<file path="src/rtl/vm_pkg.sv">
// Shared definitions for the vending machine change path: coin values,
// product prices, legal change amounts and dispenser state encoding.
package vm_pkg;
  localparam logic [4:0] COIN5  = 5'd5;
  localparam logic [4:0] COIN10 = 5'd10;

  localparam logic [4:0] PRICE_A = 5'd15;
  localparam logic [4:0] PRICE_B = 5'd20;
  localparam logic [4:0] PRICE_C = 5'd25;

  typedef enum logic [2:0] {
    ST_IDLE,
    ST_PLAN,
    ST_FIRE10,
    ST_WAIT10,
    ST_FIRE5,
    ST_WAIT5,
    ST_DONE
  } disp_state_t;

  function automatic logic legal_change(input logic [4:0] amt);
    return amt inside {5'd0, 5'd5, 5'd10, 5'd15, 5'd20};
  endfunction
endpackage

</file>
<file path="src/rtl/vm_hopper_if.sv">
// One coin hopper handshake: fire pulse, ack wait and jam timeout.
module vm_hopper_if #(
  parameter int ACK_TIMEOUT = 15
) (
  input  logic clk,
  input  logic reset_n,
  input  logic arm,
  input  logic waiting,
  input  logic ack,
  output logic fire,
  output logic acked,
  output logic timeout
);
  localparam int CNT_W = $clog2(ACK_TIMEOUT + 1);

  logic [CNT_W-1:0] cnt;

  always_ff @(posedge clk or negedge reset_n) begin
    if (!reset_n)               cnt <= '0;
    else if (arm)               cnt <= '0;
    else if (waiting && !ack)   cnt <= cnt + CNT_W'(1);
  end

  assign fire    = arm;
  assign acked   = waiting && ack;
  // the last waited cycle without ack declares the hopper jammed
  assign timeout = waiting && !ack && (cnt == CNT_W'(ACK_TIMEOUT - 1));
endmodule

</file>
<file path="src/rtl/vm_change_dispenser.sv">
// Change dispenser: greedy 10-then-5 payout over two hoppers with
// saturating inventories, jam detection and shortfall reporting.
module vm_change_dispenser
  import vm_pkg::*;
#(
  parameter int INV_W       = 8,
  parameter int INV10_INIT  = 20,
  parameter int INV5_INIT   = 20,
  parameter int ACK_TIMEOUT = 15
) (
  input  logic             clk,
  input  logic             reset_n,
  input  logic             req_valid,
  input  logic [4:0]       req_amount,
  output logic             req_ready,
  output logic             hop10_fire,
  input  logic             hop10_ack,
  output logic             hop5_fire,
  input  logic             hop5_ack,
  input  logic             refill_en,
  input  logic [INV_W-1:0] refill10,
  input  logic [INV_W-1:0] refill5,
  output logic             busy,
  output logic             done,
  output logic [4:0]       paid_out,
  output logic             short,
  output logic             fault,
  output logic [INV_W-1:0] inv10,
  output logic [INV_W-1:0] inv5
);
  disp_state_t state, state_nx;
  logic [4:0]  remaining, paid;
  logic        illegal;
  logic        got10, to10, got5, to5;

  vm_hopper_if #(.ACK_TIMEOUT(ACK_TIMEOUT)) u_hop10 (
    .clk(clk), .reset_n(reset_n),
    .arm(state == ST_FIRE10), .waiting(state == ST_WAIT10), .ack(hop10_ack),
    .fire(hop10_fire), .acked(got10), .timeout(to10)
  );

  vm_hopper_if #(.ACK_TIMEOUT(ACK_TIMEOUT)) u_hop5 (
    .clk(clk), .reset_n(reset_n),
    .arm(state == ST_FIRE5), .waiting(state == ST_WAIT5), .ack(hop5_ack),
    .fire(hop5_fire), .acked(got5), .timeout(to5)
  );

  always_ff @(posedge clk or negedge reset_n) begin
    if (!reset_n) state <= ST_IDLE;
    else          state <= state_nx;
  end

  always_comb begin
    state_nx = state;
    case (state)
      ST_IDLE:   if (req_valid) state_nx = ST_PLAN;
      ST_PLAN: begin
        if (remaining >= COIN10 && inv10 != '0)     state_nx = ST_FIRE10;
        else if (remaining >= COIN5 && inv5 != '0) state_nx = ST_FIRE5;
        else                                        state_nx = ST_DONE;
      end
      ST_FIRE10: state_nx = ST_WAIT10;
      ST_WAIT10: if (got10 || to10) state_nx = ST_PLAN;
      ST_FIRE5:  state_nx = ST_WAIT5;
      ST_WAIT5:  if (got5 || to5) state_nx = ST_PLAN;
      ST_DONE:   state_nx = ST_IDLE;
      default:   state_nx = ST_IDLE;
    endcase
  end

  // illegal amounts still pass through PLAN with nothing to pay, so every
  // request has the same minimum two-cycle turnaround
  always_ff @(posedge clk or negedge reset_n) begin
    if (!reset_n) begin
      remaining <= '0;
      paid      <= '0;
      illegal   <= 1'b0;
      paid_out  <= '0;
      short     <= 1'b0;
    end else begin
      case (state)
        ST_IDLE: if (req_valid) begin
          remaining <= legal_change(req_amount) ? req_amount : 5'd0;
          illegal   <= !legal_change(req_amount);
          paid      <= '0;
        end
        ST_PLAN: if (state_nx == ST_DONE) begin
          paid_out <= paid;
          short    <= illegal || (remaining != '0);
        end
        ST_WAIT10: if (got10) begin
          remaining <= remaining - COIN10;
          paid      <= paid + COIN10;
        end
        ST_WAIT5: if (got5) begin
          remaining <= remaining - COIN5;
          paid      <= paid + COIN5;
        end
        default: ;
      endcase
    end
  end

  function automatic logic [INV_W-1:0] inv_next(
    input logic [INV_W-1:0] cur,
    input logic             dec,
    input logic             jam,
    input logic             add_en,
    input logic [INV_W-1:0] add
  );
    logic [INV_W-1:0] base;
    logic [INV_W:0]   sum;
    base = jam ? '0 : (dec && cur != '0) ? cur - INV_W'(1) : cur;
    sum  = {1'b0, base} + {1'b0, (add_en ? add : {INV_W{1'b0}})};
    return sum[INV_W] ? {INV_W{1'b1}} : sum[INV_W-1:0];
  endfunction

  always_ff @(posedge clk or negedge reset_n) begin
    if (!reset_n) begin
      inv10 <= INV_W'(INV10_INIT);
      inv5  <= INV_W'(INV5_INIT);
      fault <= 1'b0;
    end else begin
      inv10 <= inv_next(inv10, got10, to10, refill_en, refill10);
      inv5  <= inv_next(inv5, got5, to5, refill_en, refill5);
      if (to10 || to5)    fault <= 1'b1;
      else if (refill_en) fault <= 1'b0;
    end
  end

  assign req_ready = (state == ST_IDLE);
  assign busy      = (state != ST_IDLE);
  assign done      = (state == ST_DONE);
endmodule
</file>
<file path="config.mk">
export PLATFORM = asap7
export DESIGN_NAME = vm_change_dispenser
export DESIGN_NICKNAME = d
export VERILOG_FILES = /design/src/rtl/vm_pkg.sv /design/src/rtl/vm_hopper_if.sv /design/src/rtl/vm_change_dispenser.sv
export SDC_FILE = /design/constraint.sdc
export NUM_CORES = 1
export LEC_CHECK = 0
export BUFFER_PORTS_ARGS = -buffer_cell BUFx2_ASAP7_75t_R
export CAP_MARGIN = 25
export CORE_MARGIN = 2.5
export CORE_UTILIZATION = 40
export CORNER = BC
export DETAILED_ROUTE_END_ITERATION = 8
export SYNTH_ARGS = -nofsm -noshare
export SYNTH_HDL_FRONTEND = slang
export SYNTH_SLANG_ARGS = --single-unit
</file>
<file path="constraint.sdc">
# times in ps, capacitances in fF
create_clock -name clk -period 340 [get_ports clk]
set_input_delay 51 -clock clk [delete_from_list [all_inputs] [get_ports clk]]
set_output_delay 51 -clock clk [all_outputs]
set_load 0.5 [all_outputs]
</file>
<file path="asap7_excerpts/config.mk">
# From asap7/config.mk (excerpt)
# A value set with ?= is a default, which the design's own settings replace.
export DONT_USE_CELLS          = *x1p*_ASAP7* *xp*_ASAP7*
export DONT_USE_CELLS          += SDF* ICG*
export IO_PLACER_H             ?= M4
export IO_PLACER_V             ?= M5
export MIN_ROUTING_LAYER       ?= M2
export MIN_CLK_ROUTING_LAYER   ?= M4
export MAX_ROUTING_LAYER       ?= M7
</file>
<file path="asap7_excerpts/tech.lef">
# From asap7/lef/asap7_tech_1x_201209.lef (excerpt)
LAYER M2
  TYPE ROUTING ;
  DIRECTION HORIZONTAL ;
  WIDTH 0.018 ;
  PITCH 0.045 0.036 ;
END M2
LAYER M3
  TYPE ROUTING ;
  DIRECTION VERTICAL ;
  PITCH 0.036 ;
  WIDTH 0.018 ;
END M3
LAYER M4
  TYPE ROUTING ;
  DIRECTION HORIZONTAL ;
  PITCH 0.048 ;
  WIDTH 0.024 ;
END M4
LAYER M5
  TYPE ROUTING ;
  DIRECTION VERTICAL ;
  PITCH 0.048 ;
  WIDTH 0.024 ;
END M5
LAYER M6
  TYPE ROUTING ;
  DIRECTION HORIZONTAL ;
  PITCH 0.064 ;
  WIDTH 0.032 ;
END M6
LAYER M7
  TYPE ROUTING ;
  DIRECTION VERTICAL ;
  PITCH 0.064 ;
  WIDTH 0.032 ;
  TYPE ROUTING ;
  DIRECTION VERTICAL ;
END M7
# From asap7/lef/asap7sc7p5t_28_R_1x_220121a.lef (excerpt)
SITE asap7sc7p5t
  CLASS CORE ;
  SIZE 0.054 BY 0.270 ;
END asap7sc7p5t
</file>
<file path="asap7_excerpts/setRC.tcl">
# From asap7/setRC.tcl (excerpt)
# Resistance in kohm and capacitance in fF, per um of wire. Final timing uses extracted values instead.
set_layer_rc -layer M2 -resistance 4.62311E-02 -capacitance 1.84542E-01
set_layer_rc -layer M3 -resistance 3.63251E-02 -capacitance 1.53955E-01
set_layer_rc -layer M4 -resistance 2.03083E-02 -capacitance 1.89434E-01
set_layer_rc -layer M5 -resistance 1.93005E-02 -capacitance 1.71593E-01
set_layer_rc -layer M6 -resistance 1.18619E-02 -capacitance 1.76146E-01
set_layer_rc -layer M7 -resistance 1.25311E-02 -capacitance 1.47030E-01
set_wire_rc -signal -resistance 3.23151E-02 -capacitance 1.73323E-01
set_wire_rc -clock -resistance 5.13971E-02 -capacitance 1.44549E-01
</file>
<file path="asap7_excerpts/cells.lib">
/* Parts of the Liberty data used for synthesis and timing (excerpt, values as in the source).
   Cells: for some kinds of gate, the type with the most instances after synthesis (run 1). Some
   cells of the worst setup path after layout (run 1) are included. Delay tables are given for some
   arcs of that path. Where several tables fit an arc's edges, the slowest sets its delay; tables
   that set no delay on this path are left out. Further tables are examples, with their first few
   index points only. All files have the units and conditions of the first. Everything else is left
   out. */
/* asap7/lib/NLDM/asap7sc7p5t_AO_RVT_FF_nldm_211120.lib.gz */
library (asap7sc7p5t_AO_RVT_FF_nldm_211120) {
  delay_model : table_lookup;
  capacitive_load_unit (1,ff);
  leakage_power_unit : "1pW";
  time_unit : "1ps";
  voltage_unit : "1V";
  nom_temperature : 0;
  nom_voltage : 0.77;
  operating_conditions (PVT_0P77V_0C) {
    process : 1;
    temperature : 0;
    voltage : 0.77;
  }
  cell (AO21x1_ASAP7_75t_R) {
    area : 0.08748;
    leakage_power () {
      value : 82.0151;
    }
    pin (Y) {
      direction : output;
      function : "(A1 * A2) + (B)";
    }
    pin (A1) {
      direction : input;
      capacitance : 0.620008;
      rise_capacitance : 0.620008;
      fall_capacitance : 0.611597;
    }
    pin (A2) {
      direction : input;
      capacitance : 0.634173;
      rise_capacitance : 0.634173;
      fall_capacitance : 0.634001;
    }
    pin (B) {
      direction : input;
      capacitance : 0.634463;
      rise_capacitance : 0.626818;
      fall_capacitance : 0.634463;
    }
  }
}
/* asap7/lib/NLDM/asap7sc7p5t_INVBUF_RVT_FF_nldm_220122.lib.gz */
library (asap7sc7p5t_INVBUF_RVT_FF_nldm_211120) {
  cell (INVx1_ASAP7_75t_R) {
    area : 0.04374;
    leakage_power () {
      value : 32.6162;
    }
    pin (Y) {
      direction : output;
      function : "!A";
    }
    pin (A) {
      direction : input;
      capacitance : 0.683716;
      rise_capacitance : 0.683678;
      fall_capacitance : 0.683716;
    }
  }
}
/* asap7/lib/NLDM/asap7sc7p5t_OA_RVT_FF_nldm_211120.lib.gz */
library (asap7sc7p5t_OA_RVT_FF_nldm_211120) {
  lu_table_template (delay_template_7x7_x1) {
    variable_1 : input_net_transition;
    variable_2 : total_output_net_capacitance;
  }
  cell (OA211x2_ASAP7_75t_R) {
    area : 0.11664;
    pin (Y) {
      direction : output;
      function : "(A1 * B * C) + (A2 * B * C)";
      timing () {
        related_pin : "C";
        timing_sense : positive_unate;
        timing_type : combinational;
        when : "(A1 * A2 * B)";
        cell_fall (delay_template_7x7_x1) {
          index_1 ("5, 10, 20, 40, 80, 160, 320");
          index_2 ("1.44, 2.88, 5.76, 11.52, 23.04, 46.08, 92.16");
          values ( \
            "27.1437, 30.0481, 34.6625, 42.3958, 56.3538, 83.3534, 137.074", \
            "28.6706, 31.5883, 36.2155, 43.9349, 57.895, 84.929, 138.605", \
            "31.9513, 34.8739, 39.486, 47.2416, 61.2327, 88.2592, 141.959", \
            "39.046, 41.9706, 46.5695, 54.2892, 68.2576, 95.2904, 148.977", \
            "51.105, 54.2167, 59.0118, 66.8086, 80.8461, 107.709, 161.442", \
            "68.6112, 72.0345, 77.2663, 85.5249, 99.8177, 126.838, 180.398", \
            "94.7547, 98.6063, 104.514, 113.382, 128.08, 155.176, 208.584" \
          );
        }
      }
    }
    pin (A1) {
      direction : input;
      capacitance : 0.541166;
      rise_capacitance : 0.536639;
      fall_capacitance : 0.541166;
    }
    pin (A2) {
      direction : input;
      capacitance : 0.570419;
      rise_capacitance : 0.570067;
      fall_capacitance : 0.570419;
    }
    pin (B) {
      direction : input;
      capacitance : 0.437017;
      rise_capacitance : 0.437017;
      fall_capacitance : 0.430291;
    }
    pin (C) {
      direction : input;
      capacitance : 0.447261;
      rise_capacitance : 0.447261;
      fall_capacitance : 0.439142;
    }
  }
}
/* asap7/lib/NLDM/asap7sc7p5t_SIMPLE_RVT_FF_nldm_211120.lib.gz */
library (asap7sc7p5t_SIMPLE_RVT_FF_nldm_250407) {
  lu_table_template (delay_template_7x7) {
    variable_1 : input_net_transition;
    variable_2 : total_output_net_capacitance;
  }
  cell (AND2x2_ASAP7_75t_R) {
    area : 0.08748;
    cell_leakage_power : 91.3895;
    leakage_power () {
      value : 91.3895;
    }
    pin (Y) {
      direction : output;
      function : "(A * B)";
      timing () {
        related_pin : "A";
        timing_sense : positive_unate;
        timing_type : combinational;
        cell_rise (delay_template_7x7) {
          index_1 ("5, 10, 20, 40, 80, 160, 320");
          index_2 ("1.44, 2.88, 5.76, 11.52, 23.04, 46.08, 92.16");
          values ( \
            "14.6598, 17.17, 21.5001, 29.4075, 44.7369, 75.1888, 135.979", \
            "15.6383, 18.1461, 22.4705, 30.3905, 45.7243, 76.1816, 136.974", \
            "17.3846, 19.9057, 24.2429, 32.1739, 47.51, 77.9639, 138.773", \
            "19.8962, 22.4671, 26.8813, 34.9042, 50.2666, 80.7151, 141.524", \
            "23.2849, 25.939, 30.4172, 38.4643, 53.8928, 84.4278, 145.21", \
            "27.1954, 30.0272, 34.6335, 42.7842, 58.2199, 88.7112, 149.591", \
            "30.6448, 33.8535, 38.8418, 47.1981, 62.8445, 93.355, 154.276" \
          );
        }
      }
    }
    pin (A) {
      direction : input;
      capacitance : 0.565527;
      rise_capacitance : 0.565527;
      fall_capacitance : 0.554236;
    }
    pin (B) {
      direction : input;
      capacitance : 0.577011;
      rise_capacitance : 0.576139;
      fall_capacitance : 0.577011;
    }
  }
  cell (NAND2x1_ASAP7_75t_R) {
    area : 0.08748;
    cell_leakage_power : 73.0228;
    leakage_power () {
      value : 73.0228;
    }
    pin (Y) {
      direction : output;
      function : "(!A) + (!B)";
    }
    pin (A) {
      direction : input;
      capacitance : 1.07898;
      rise_capacitance : 1.07898;
      fall_capacitance : 1.04531;
    }
    pin (B) {
      direction : input;
      capacitance : 1.08055;
      rise_capacitance : 1.07894;
      fall_capacitance : 1.08055;
    }
  }
}
/* asap7/lib/NLDM/asap7sc7p5t_SEQ_RVT_FF_nldm_220123.lib */
library (asap7sc7p5t_SEQ_RVT_FF_nldm_220123) {
  power_lut_template (passive_power_template_7x1) {
    variable_1 : input_transition_time;
  }
  cell (DFFASRHQNx1_ASAP7_75t_R) {
    area : 0.37908;
    leakage_power () {
      value : 190.671;
    }
    pin (QN) {
      direction : output;
      function : "IQN";
    }
    pin (CLK) {
      direction : input;
      capacitance : 0.503152;
      rise_capacitance : 0.503152;
      fall_capacitance : 0.502958;
      internal_power () {
        when : "(!D * !RESETN * !SETN * !QN)";
        rise_power (passive_power_template_7x1) {
          index_1 ("5, 10");
          values ( \
            "0.3345, 0.32966" \
          );
        }
      }
    }
    pin (D) {
      direction : input;
      capacitance : 0.623429;
      rise_capacitance : 0.623429;
      fall_capacitance : 0.620511;
    }
    pin (RESETN) {
      direction : input;
      capacitance : 0.802909;
      rise_capacitance : 0.802909;
      fall_capacitance : 0.800303;
    }
    pin (SETN) {
      direction : input;
      capacitance : 1.16446;
      rise_capacitance : 1.16211;
      fall_capacitance : 1.16446;
    }
    ff (IQN,IQNN) {
      clear : "!SETN";
      clocked_on : "CLK";
      next_state : "!D";
      preset : "!RESETN";
    }
  }
}
</file>
The excerpt's cells in the synthesized netlist (run 1).
Instances and area: INVx1 (number 58, area of all instances 2.537 sq um); DFFASRHQNx1 (number 45, area of all instances 17.059 sq um); NAND2x1 (number 35, area of all instances 3.062 sq um); AO21x1 (number 33, area of all instances 2.887 sq um); AND2x2 (number 30, area of all instances 2.624 sq um); OA211x2 (number 11, area of all instances 1.283 sq um); types not in the excerpt (37) (number 256, area of all instances 30.603 sq um); all cells (number 468, area of all instances 60.055 sq um).

Cell delays on the worst setup path of the routed design (run 1). With extracted wires. A load is pins plus wire; the timer also models wire resistance, so a delay can differ from the table's value at that load.

Kind: register -> register. Clock arrival at the launching flip-flop: 43.5 ps.

Arc by arc: DFFASRHQNx1 (timing arc CLK -> QN, transitions rise -> rise, input wire delay 0.0 ps, input transition 20.2 ps, fanout 6, load capacitance 4.22 fF, cell delay 54.9 ps); AND2x2 (timing arc A -> Y, transitions rise -> rise, input wire delay 0.3 ps, input transition 36.3 ps, fanout 1, load capacitance 0.66 fF, cell delay 18.0 ps); AND5x1 (timing arc E -> Y, transitions rise -> rise, input wire delay 0.0 ps, input transition 6.7 ps, fanout 3, load capacitance 3.48 fF, cell delay 37.0 ps); NAND2x1 (timing arc B -> Y, transitions rise -> fall, input wire delay 0.6 ps, input transition 28.3 ps, fanout 2, load capacitance 1.98 fF, cell delay 12.5 ps); AO21x1 (timing arc A1 -> Y, transitions fall -> fall, input wire delay 0.1 ps, input transition 16.8 ps, fanout 4, load capacitance 6.54 fF, cell delay 31.6 ps); FAx1 (timing arc A -> CON, transitions fall -> rise, input wire delay 1.2 ps, input transition 37.5 ps, fanout 2, load capacitance 1.90 fF, cell delay 27.9 ps); INVx1 (timing arc A -> Y, transitions rise -> fall, input wire delay 0.1 ps, input transition 40.2 ps, fanout 1, load capacitance 0.69 fF, cell delay 9.2 ps); MAJx2 (timing arc A -> Y, transitions fall -> fall, input wire delay 0.0 ps, input transition 11.6 ps, fanout 1, load capacitance 1.14 fF, cell delay 20.1 ps); MAJx2 (timing arc C -> Y, transitions fall -> fall, input wire delay 0.1 ps, input transition 8.4 ps, fanout 3, load capacitance 2.49 fF, cell delay 22.2 ps); OR3x1 (timing arc B -> Y, transitions fall -> fall, input wire delay 0.2 ps, input transition 11.8 ps, fanout 1, load capacitance 0.48 fF, cell delay 19.8 ps); OA211x2 (timing arc C -> Y, transitions fall -> fall, input wire delay 0.0 ps, input transition 7.2 ps, fanout 4, load capacitance 3.85 fF, cell delay 32.2 ps); BUFx6f (timing arc A -> Y, transitions fall -> fall, input wire delay 0.4 ps, input transition 17.7 ps, fanout 4, load capacitance 8.81 fF, cell delay 18.2 ps); NAND2x2 (timing arc A -> Y, transitions fall -> rise, input wire delay 1.3 ps, input transition 12.7 ps, fanout 1, load capacitance 0.79 fF, cell delay 9.1 ps).

Data arrival time: 360.8 ps. Required time: 372.9 ps. Slack: 12.1 ps.

==> results of run 1 <==
==> worst max-delay path, delay by kind of cell (launching register included) <==
kind | cells | cell delay, ps
AND/OR/NAND/NOR | 5 | 96
adder cells (fa/ha/maj) | 3 | 70
AO/OA/AOI/OAI | 2 | 64
flip-flops | 1 | 55
buffers and inverters | 2 | 27
==> layer usage <==
layer / up-vias / routed length, um
M1: 1782 / -
M3: 245 / 649
M6: 0 / 0
M4: 36 / 128
M7: - / 0
M2: 2521 / 517
M5: 2 / 35
==> registers in the layout, indices dropped and copies added, names as in the netlist <==
name and cells:
fault 1, short 1, state 3, remaining 5, inv5 8, paid_out 5
paid 5, illegal 1, inv10 8, u_hop10.cnt 4, u_hop5.cnt 4
==> stage by stage <==
stage                     instance area [um^2]  instances  total power [mW]  util [%]  hold WS, ps
after floorplan                           62.0        512              1.29         -         25.2
after global placement                    67.8        645              1.43      46.8         49.1
after detailed placement                  67.8        645              1.44      46.8         49.1
after CTS                                 68.6        653              1.55      47.3         23.4
after global routing                      69.0        657              1.62      47.6         23.8
final                                     69.0        657              1.56      47.6         25.0
==> synthesized netlist by cell type, types with 3 or more instances <==
library cell,count,area [um^2]
NOR2x1,9,0.787
INVx1,58,2.54
AND5x1,4,0.467
OA211x2,11,1.28
AO21x1,33,2.89
OR2x2,10,0.875
AOI211x1,5,0.875
BUFx2,20,1.46
AOI22x1,3,0.437
AOI21x1,10,1.17
NAND2x1,35,3.06
OAI22x1,3,0.437
XNOR2x2,20,3.21
MAJx2,8,1.05
NAND2x2,7,1.02
NOR3x1,3,0.481
AND3x1,20,1.75
DFFASRHQNx1,45,17.1
NAND3x1,5,0.802
AO221x1,8,1.17
OA31x2,4,0.875
XOR2x2,9,1.44
OR4x1,8,0.816
OA21x2,25,2.55
AND4x1,11,1.12
OR5x1,5,0.583
AO32x1,3,0.350
AO31x2,3,0.700
OAI21x1,14,1.63
AND2x2,30,2.62
OR3x1,22,1.92
==> cell type report <==
type,instances,area (um^2)
tie,45,1.97
clock buffer,6,0.583
sequential,45,17.1
inverter,58,2.54
clock inverter,2,0.175
tap,88,2.57
timing repair buffer,74,5.86
multi-input combinational,339,38.2
fill,816,76.0
==> path summary, 6_finish.rpt <==
check | start | endpoint | slack [ps] | depth (start not counted)
worst max-delay path | inv10[0] | inv10[2] | 12 | 12
worst min-delay path | req_amount[3] | remaining[1] | 25 | 3
worst max register to register | inv10[0] | inv10[2] | 12 | 12
worst min register to register | paid_out[0] | paid_out[0] | 49 | 2
max in group asynchronous | reset_n | inv5[2] | 245 | 1
min in group asynchronous | reset_n | paid_out[1] | 34 | 1
==> cells by family (layout without fill, tap and decap cells) <==
group / after synthesis / in the layout / share of synthesized area, %
AO/OA/AOI/OAI: 128 / 128 / 25.3
XOR/XNOR: 29 / 29 / 7.74
adder cells (fa/ha/maj): 10 / 10 / 2.43
buffers and inverters: 83 / 140 / 7.87
flip-flops: 45 / 45 / 28.4
other: 1 / 45 / 0.0728
AND/OR/NAND/NOR: 172 / 172 / 28.1
==> power by group through the flow <==
stage          combinational (mW)  sequential (mW)  clock (mW)
3_5_place_dp                 1.02            0.410           0
2_1_floorplan               0.900            0.391           0
5_1_grt                      1.09            0.411       0.120
6_report                     1.04            0.404       0.111
4_1_cts                      1.03            0.404       0.115
3_3_place_gp                 1.02            0.408           0
==> cell usage in the layout (no fill, tap or decap), types with 8 or more instances in the layout <==
cell type,count
AND2x2,30
AND3x1,20
AND4x1,11
AO21x1,33
AO221x1,8
AOI21x1,10
BUFx2,55
BUFx3,17
DFFASRHQNx1,45
INVx1,58
MAJx2,8
NAND2x1,35
NOR2x1,9
OA211x2,11
OA21x2,25
OAI21x1,14
OR2x2,10
OR3x1,22
OR4x1,8
TIEHIx1,45
XNOR2x2,20
XOR2x2,9
==> repair_timing <==
| action | CTS | global route |
|---|---|---|
| setup buffers | 0 | 4 |
| hold buffers | 0 | 0 |
| setup endpoints to repair | 0 | 8 |
==> run metrics, run 1 <==
vias in the first global route about 4,100; Worst-Margin Slew 153 ps; Worst VDD drop slightly above 4 mV; endpoints failing setup 0; post-synthesis cell area between 60 and 70 um^2; GR peak layer M2; Die W ~17 um; final wirelength between 1000 and 1500 um; DRT Pass-1 Iters 4; hold crit path type primary input to flop; Startpoint Class flop; CP cell instances AND2x2, AND5x1, NAND2x1, AO21x1, FAx1, INVx1, MAJx2, MAJx2, OR3x1, OA211x2, BUFx6f, NAND2x2; CTS HTree Levels 2; Vias between 4,000 and 5,000; Yosys warnings 1; number of hold-slack violations in the final timing report 0; Die ar. approximately 300 um^2; Skew-Pair Late Insertion Delay 44 ps; Combinational Power Share 66.9%; internal power 0.887 mW; M2 GRT Util between 10% and 20%; Critical Path End Type flop; status completed; WP data required around 370 ps; Seq/Total Area, Yosys between 20% and 30%; Synth Instances approximately 470; CP max FO 6; TritonCTS clock tree done; max_cap viols 0; post-route clock period utilization about 96%; PnR worst setup slack between 10 and 15 ps; diode count 0; Most used DFF post-synth DFFASRHQNx1; leak pwr 39.1 nW; clock slew at reported path FFs between 20 and 25 ps; area delta synth->final 14.9%; largest net degree at the start of global routing 46; Slew Viols, Final 0; first-pass GRT wire length approximately 2100 um; fmax just over 3000 MHz; port bufs 54; DR WL/cell 2.03 um; Crit-path slowest cell DFFASRHQNx1; Initial Util 41.4%; Root Buffer BUFx4; # DRC 0; Post-synth ARST share between 90% and 100%; Rel. slew slack a little over half; Sink Count 45; clock skew 3.65 ps; Tmin final 328 ps; grt ovf 0; TritonCTS Buffers 5; Sequential Power Share 25.9%; Psw around 0.67 mW; Post-Syn Area per Cell roughly 0.13 um^2; pre-CTS setup slack roughly 8 ps; Seq cells post-synth 45; Fin Setup TNS 0 ps; M3 usage around a tenth; GP Congestion 0.547; GRT Total Usage under 10%; Vias per Instance 6.98; Layout Nets roughly 600; Crit path top cell by count MAJx2; max incr delay on CP roughly 55 ps; chip height 17.3 um; count of cell types in the netlist 43; share of post-route cells with drive strength above 1 approximately two fifths; clock power share about 7.1%; post-CTS sizing 0; DPL Wire Length 1070 um; P per Cell Area around 23,000 nW/um^2; Sw Ratio between 40 and 50%; Core ar. between 100 and 150 um^2; Initial DRC Count 145; Antenna Nets Post-Route 0; # rows 44; RSZ-0062 raised after global routing false; M4 Track Usage GR ~1.8%; Arr. time, crit path approximately 360 ps; Ports 55; Crit Path Class flop to flop; CTS Buffer Depth 2
Power figures use the tool's default switching activity.
==> run 2: changes to the inputs <==
--- a/config.mk
+++ b/config.mk
@@ -7,10 +7,11 @@
 export LEC_CHECK = 0
 export BUFFER_PORTS_ARGS = -buffer_cell BUFx2_ASAP7_75t_R
 export CAP_MARGIN = 25
-export CORE_MARGIN = 2.5
+export CORE_MARGIN = 0.75
 export CORE_UTILIZATION = 40
 export CORNER = BC
 export DETAILED_ROUTE_END_ITERATION = 8
+export SETUP_SLACK_MARGIN = 30.0
 export SYNTH_ARGS = -nofsm -noshare
 export SYNTH_HDL_FRONTEND = slang
 export SYNTH_SLANG_ARGS = --single-unit
==> run 2 against run 1 <==
  * Routed wire length down 7.7%
  * Clock power hardly changed
  * Global-route usage up 2.6 points
  * Combinational power increased by 6%
  * Sequential power about the same
  * Via count fell by 0.13%
  * Non-clock buffer count is 17 higher
==> run metrics, run 2 (synthesized netlist as in run 1, its figures left out) <==
chip height 13.8 um (-20%); end of the worst register-to-register path inv5[2]; crit path capture inv5[2]; RSZ-0062 raised after global routing true; Vias 4,580 (-0.13%); Inst Count DP 648 (+0.47%); clock slew at reported path FFs 22 ps (about the same); Critical Path Start inv5[3]; Crit Path Class flop to flop; Slew Viols, Final 0 (unchanged); hold_ws 24.2 ps (-0.750 ps); number of hold-slack violations in the final timing report 0 (unchanged); max_cap viols 0 (unchanged); leak pwr 41.0 nW (+4.9%); post-route clock period utilization 89.4% (-7.0 points); Skew-Pair Late Insertion Delay 44 ps (about the same); GP Congestion 0.555 (+1.5%); share of post-route cells with drive strength above 1 41.9% (+3.7 points); largest net degree at the start of global routing 46 (unchanged); Ports 55 (unchanged); Area after DPL 67.9 um^2 (about the same); Critical Path End Type flop; DR WL/cell 1.82 um (-10%); vias in the first global route 4,206 (+1.4%); Arr. time, crit path 337 ps (-24 ps); Root Buffer BUFx4; Rel. slew slack 51.7% (-0.36 points); PnR worst setup slack 36.0 ps (+23.9 ps); CP max FO 5 (-1); fin util 47.9% (+0.33 points); Die W 13.8 um (-20%); Finished Layout Cells 675 (+2.7%); port bufs 54 (unchanged); diode count 0 (unchanged); grt ovf 0 (unchanged); WL M2 482 um (-6.8%); flop2flop setup slack 36 ps (+24 ps); # DRC 0 (unchanged); clock skew 3.91 ps (+0.263 ps); GRT Total Usage 7.88% (+2.6 points); WP data required 373 ps (about the same); final wirelength 1230 um (-7.7%); Sink Count 45 (unchanged); DPL Wire Length 962 um (-10%); area delta synth->final 18.3%; filler instances 801 (-1.8%); commonest cells after routing, fill and taps aside 55 x INVx1, 55 x BUFx2, 45 x DFFASRHQNx1, 45 x TIEHIx1, 35 x NAND2x1; CTS Buffer Depth 2 (unchanged); CTS HTree Levels 2 (unchanged); Fin Setup TNS 0 ps (unchanged); TritonCTS clock tree done; Layout Nets 614 (+2.8%); P per Cell Area 22,700 nW/um^2 (+0.63%); TritonCTS Buffers 5 (unchanged); final instance area 71.0 um^2 (+3.0%); Die ar. 189 um^2 (-36%); Initial Util 40.5% (-0.92 points); Startpoint Class flop; M3 WL 618 um (-4.8%); Top Registers inv10: 8 flops, inv5: 8 flops; DRT Pass-1 Iters 4 (unchanged); # rows 45 (+2.3%); hold depth 3 (unchanged); first-pass GRT wire length 1980 um (-5.4%); endpoints failing setup 0 (unchanged); worst r2r path cells 11 (-1); Worst VDD drop 3.69 mV (-9.9%); Tmin final 304 ps (-23.9 ps); Antenna Nets Post-Route 0 (unchanged); fmax 3290 MHz (+7.9%); Vias per Instance 6.79 (-2.8%); Initial DRC Count 112 (-23%); pre-CTS setup slack 5.76 ps (-2.23 ps); Worst-Margin Slew 155 ps (+1.16 ps); status completed; Core ar. 148 um^2 (+2.3%); hold crit path type primary input to flop; Post-CTS Hold Fix Bufs 0 (unchanged); highest metal used M5; post-route total power 1.61 mW (+3.6%); DR WL M4 99 um (-23%); R2R Path Start inv5[3]
run 2: cell count changes in the layout (fill, tap and decap cells not counted), moves of 2 or more:
cell,delta
AO21x1,-3
AO21x2,+3
BUFx3,+16
INVx1,-3
INVx2,+3
INVx4,-2
run 2: worst min path at each step:
stage	startpoint	to	slack, ps
3_3_place_gp	illegal	illegal	49
3_5_place_dp	illegal	illegal	48
4_1_cts	req_amount[3]	remaining[1]	23
5_1_grt	req_amount[3]	remaining[1]	24
6_report	req_amount[3]	remaining[1]	24
2_1_floorplan	reset_n	inv10[2]	25
run 2: power breakdown:
part,switching (mW),internal [mW],total (mW)
sequential,0.0893,0.311,0.401
combinational,0.521,0.577,1.10
clock,0.0619,0.0524,0.114
total,0.672,0.940,1.61
run 2: what timing repair did:
action | 4_1_cts | 5_1_grt
setup endpoints to repair | 11 | 16
setup buffers | 7 | 13
pin swaps | 2 | 8
gates resized for setup | 3 | 11
run 2: routing by layer:
metal | GRT usage (%) | vias up
M1 | - | 1814
M2 | 18.3 | 2506
M3 | 16.3 | 227
M4 | 1.75 | 33
M5 | 1.94 | 0
M6 | 0 | 0
M7 | 0 | -
run 2: critical path: stages, from the launching register on:
cell and delay (ps):
DFFASRHQNx1 57, AND4x1 26, AND2x2 21, OR3x1 21, AO22x2 22, FAx1 28
AO31x2 27, AND4x1 20, AO21x1 14, AO21x2 19, OA21x2 21, OR2x2 16
run 2: layout make-up:
| type | count | area (um^2) | area share (%) |
|---|---|---|---|
| multi-input combinational | 339 | 38.6 | 54.4 |
| timing repair buffer | 91 | 7.41 | 10.4 |
| tap | 90 | 2.62 | 3.69 |
| tie | 45 | 1.97 | 2.77 |
| inverter | 58 | 2.58 | 3.63 |
| clock buffer | 7 | 0.758 | 1.07 |
| sequential | 45 | 17.1 | 24.0 |
==> run 3: changes to the inputs <==
==> constraint.sdc (replaced) <==
# times in ps, capacitances in fF
create_clock -name clk -period 320 [get_ports clk]
set_input_delay 48 -clock clk [delete_from_list [all_inputs] [get_ports clk]]
set_output_delay 48 -clock clk [all_outputs]
set_load 0.5 [all_outputs]
==> run 3 against run 2 <==
  * Critical path depth unchanged
  * Clock skew down 0.40 ps
  * Total power increased by 10%
  * Core utilization grew 1.6 points
  * Largest power group unchanged
==> run metrics, run 3 (synthesized netlist as in run 1, its figures left out) <==
status completed; Worst VDD drop 4.22 mV (+14%); fmax 3330 MHz (+1.3%); WP data required 352 ps (-21 ps); # rows 45 (unchanged); PnR worst setup slack 20.0 ps (-16.0 ps); area delta synth->final 22.2%; vias in the first global route 4,435 (+5.4%); commonest cells after routing, fill and taps aside 55 x INVx1, 54 x BUFx2, 51 x BUFx3, 45 x DFFASRHQNx1, 45 x TIEHIx1; Arr. time, crit path 332 ps (-6 ps); Tmin final 300 ps (-4.01 ps); clock slew at reported path FFs 23 ps (about the same); TritonCTS Buffers 5 (unchanged); post-route clock period utilization 93.8% (+4.3 points); P per Cell Area 24,200 nW/um^2 (+6.5%); # DRC 0 (unchanged); max_cap viols 0 (unchanged); pre-CTS setup slack -3.26 ps (-9.02 ps); chip height 13.8 um (unchanged); endpoints failing setup 0 (unchanged); hold crit path type primary input to flop; Inst Count DP 659 (+1.7%); Skew-Pair Late Insertion Delay 46 ps (+2 ps); clock skew 3.51 ps (-0.397 ps); largest net degree at the start of global routing 46 (unchanged); DRT Pass-1 Iters 4 (unchanged); GP Congestion 0.558 (+0.67%); diode count 0 (unchanged); Die W 13.8 um (unchanged); post-route total power 1.78 mW (+10%); most common cell after layout, fill and taps aside INVx1; first-pass GRT wire length 2080 um (+4.9%); CTS HTree Levels 2 (unchanged); port bufs 54 (unchanged); Die ar. 189 um^2 (unchanged); WL M2 520 um (+7.9%); final instance area 73.4 um^2 (+3.3%); fin util 49.5% (+1.6 points); Rel. slew slack 48.1% (-3.6 points); Core ar. 148 um^2 (unchanged); Fin Setup TNS 0 ps (unchanged); M3 WL 660 um (+6.8%); DR WL/cell 1.86 um (+2.1%); Vias per Instance 6.86 (+1.2%); GRT Total Usage 8.28% (+0.40 points); Antenna Nets Post-Route 0 (unchanged); Layout Nets 634 (+3.3%); Worst-Margin Slew 166 ps (+11.6 ps); RSZ-0062 raised after global routing true; Initial Util 40.5% (unchanged); CP max FO 4 (-1); DPL Wire Length 991 um (+3.0%); Crit Path Class flop to flop; Critical Path End Type flop; Root Buffer BUFx4; DR WL M4 84 um (-15%); CTS Buffer Depth 2 (unchanged); Ports 55 (unchanged); final wirelength 1290 um (+5.3%); Vias 4,778 (+4.3%); share of post-route cells with drive strength above 1 44.1% (+2.2 points); grt ovf 0 (unchanged); Sink Count 45 (unchanged); Startpoint Class flop; Area after DPL 68.9 um^2 (+1.5%); Top Registers inv10: 8 flops, inv5: 8 flops; Finished Layout Cells 696 (+3.1%); Slew Viols, Final 0 (unchanged); TritonCTS clock tree done; Initial DRC Count 125 (+12%); hold_ws 19.2 ps (-5.03 ps); number of hold-slack violations in the final timing report 0 (unchanged); leak pwr 43.0 nW (+4.8%)
run 3: cell types whose count changed in the layout (fill, tap and decap cells not counted), sizes merged:
cell and delta:
BUF +18, CKINVDC +1, INV +2
run 3: routing by layer:
layer	global-route usage [%]	vias to the layer above	share of wire, %
M7	0	-	0
M6	0	0	0
M5	1.96	0	2.1
M4	2.00	29	6.5
M3	17.2	224	51
M2	18.9	2668	40
M1	-	1857	-
run 3: final cells by class:
cell class                      count  area (um^2)
Inverter                           58         2.58
Timing Repair Buffer              111         9.27
Clock buffer                        5        0.510
Fill cell                         836         74.9
Sequential cell                    45         17.1
Multi-Input combinational cell    339         38.9
Tap cell                           90         2.62
Clock inverter                      3        0.510
Tie cell                           45         1.97
run 3: path summary, 6_finish.rpt:
| check | from | to | slack (ps) | cells after the start |
|---|---|---|---|---|
| setup / recovery | state[2] | inv5[2] | 20 | 11 |
| hold / removal | req_amount[3] | remaining[1] | 19 | 3 |
| setup reg to reg | state[2] | inv5[2] | 20 | 11 |
| hold reg to reg | paid_out[1] | paid_out[1] | 50 | 2 |
| max in group asynchronous | reset_n | inv5[4] | 218 | 1 |
| min in group asynchronous | reset_n | paid_out[2] | 28 | 1 |
run 3: what timing repair did:
action                     4_1_cts  5_1_grt
pin swaps                       20       12
gates resized for setup         11        8
setup endpoints to repair       16       16
gates cloned                     0        0
setup buffers                   19       10
hold buffers                     0        0
run 3: critical path, cell delays in order, from the launching register on:
cell and delay [ps]:
DFFASRHQNx1 54, BUFx3 20, OR4x1 26, OR3x1 22, AO22x2 23, FAx1 26
AO31x2 26, AND4x1 20, AO21x1 14, AO21x2 19, OA21x2 20, OR2x2 16
run 3: report_power, final:
part	switching [mW]	internal, mW	leakage, nW
Combinational	0.574	0.654	37.1
Sequential	0.0887	0.330	5.24
Clock	0.0819	0.0456	0.621
Total	0.745	1.03	43.0
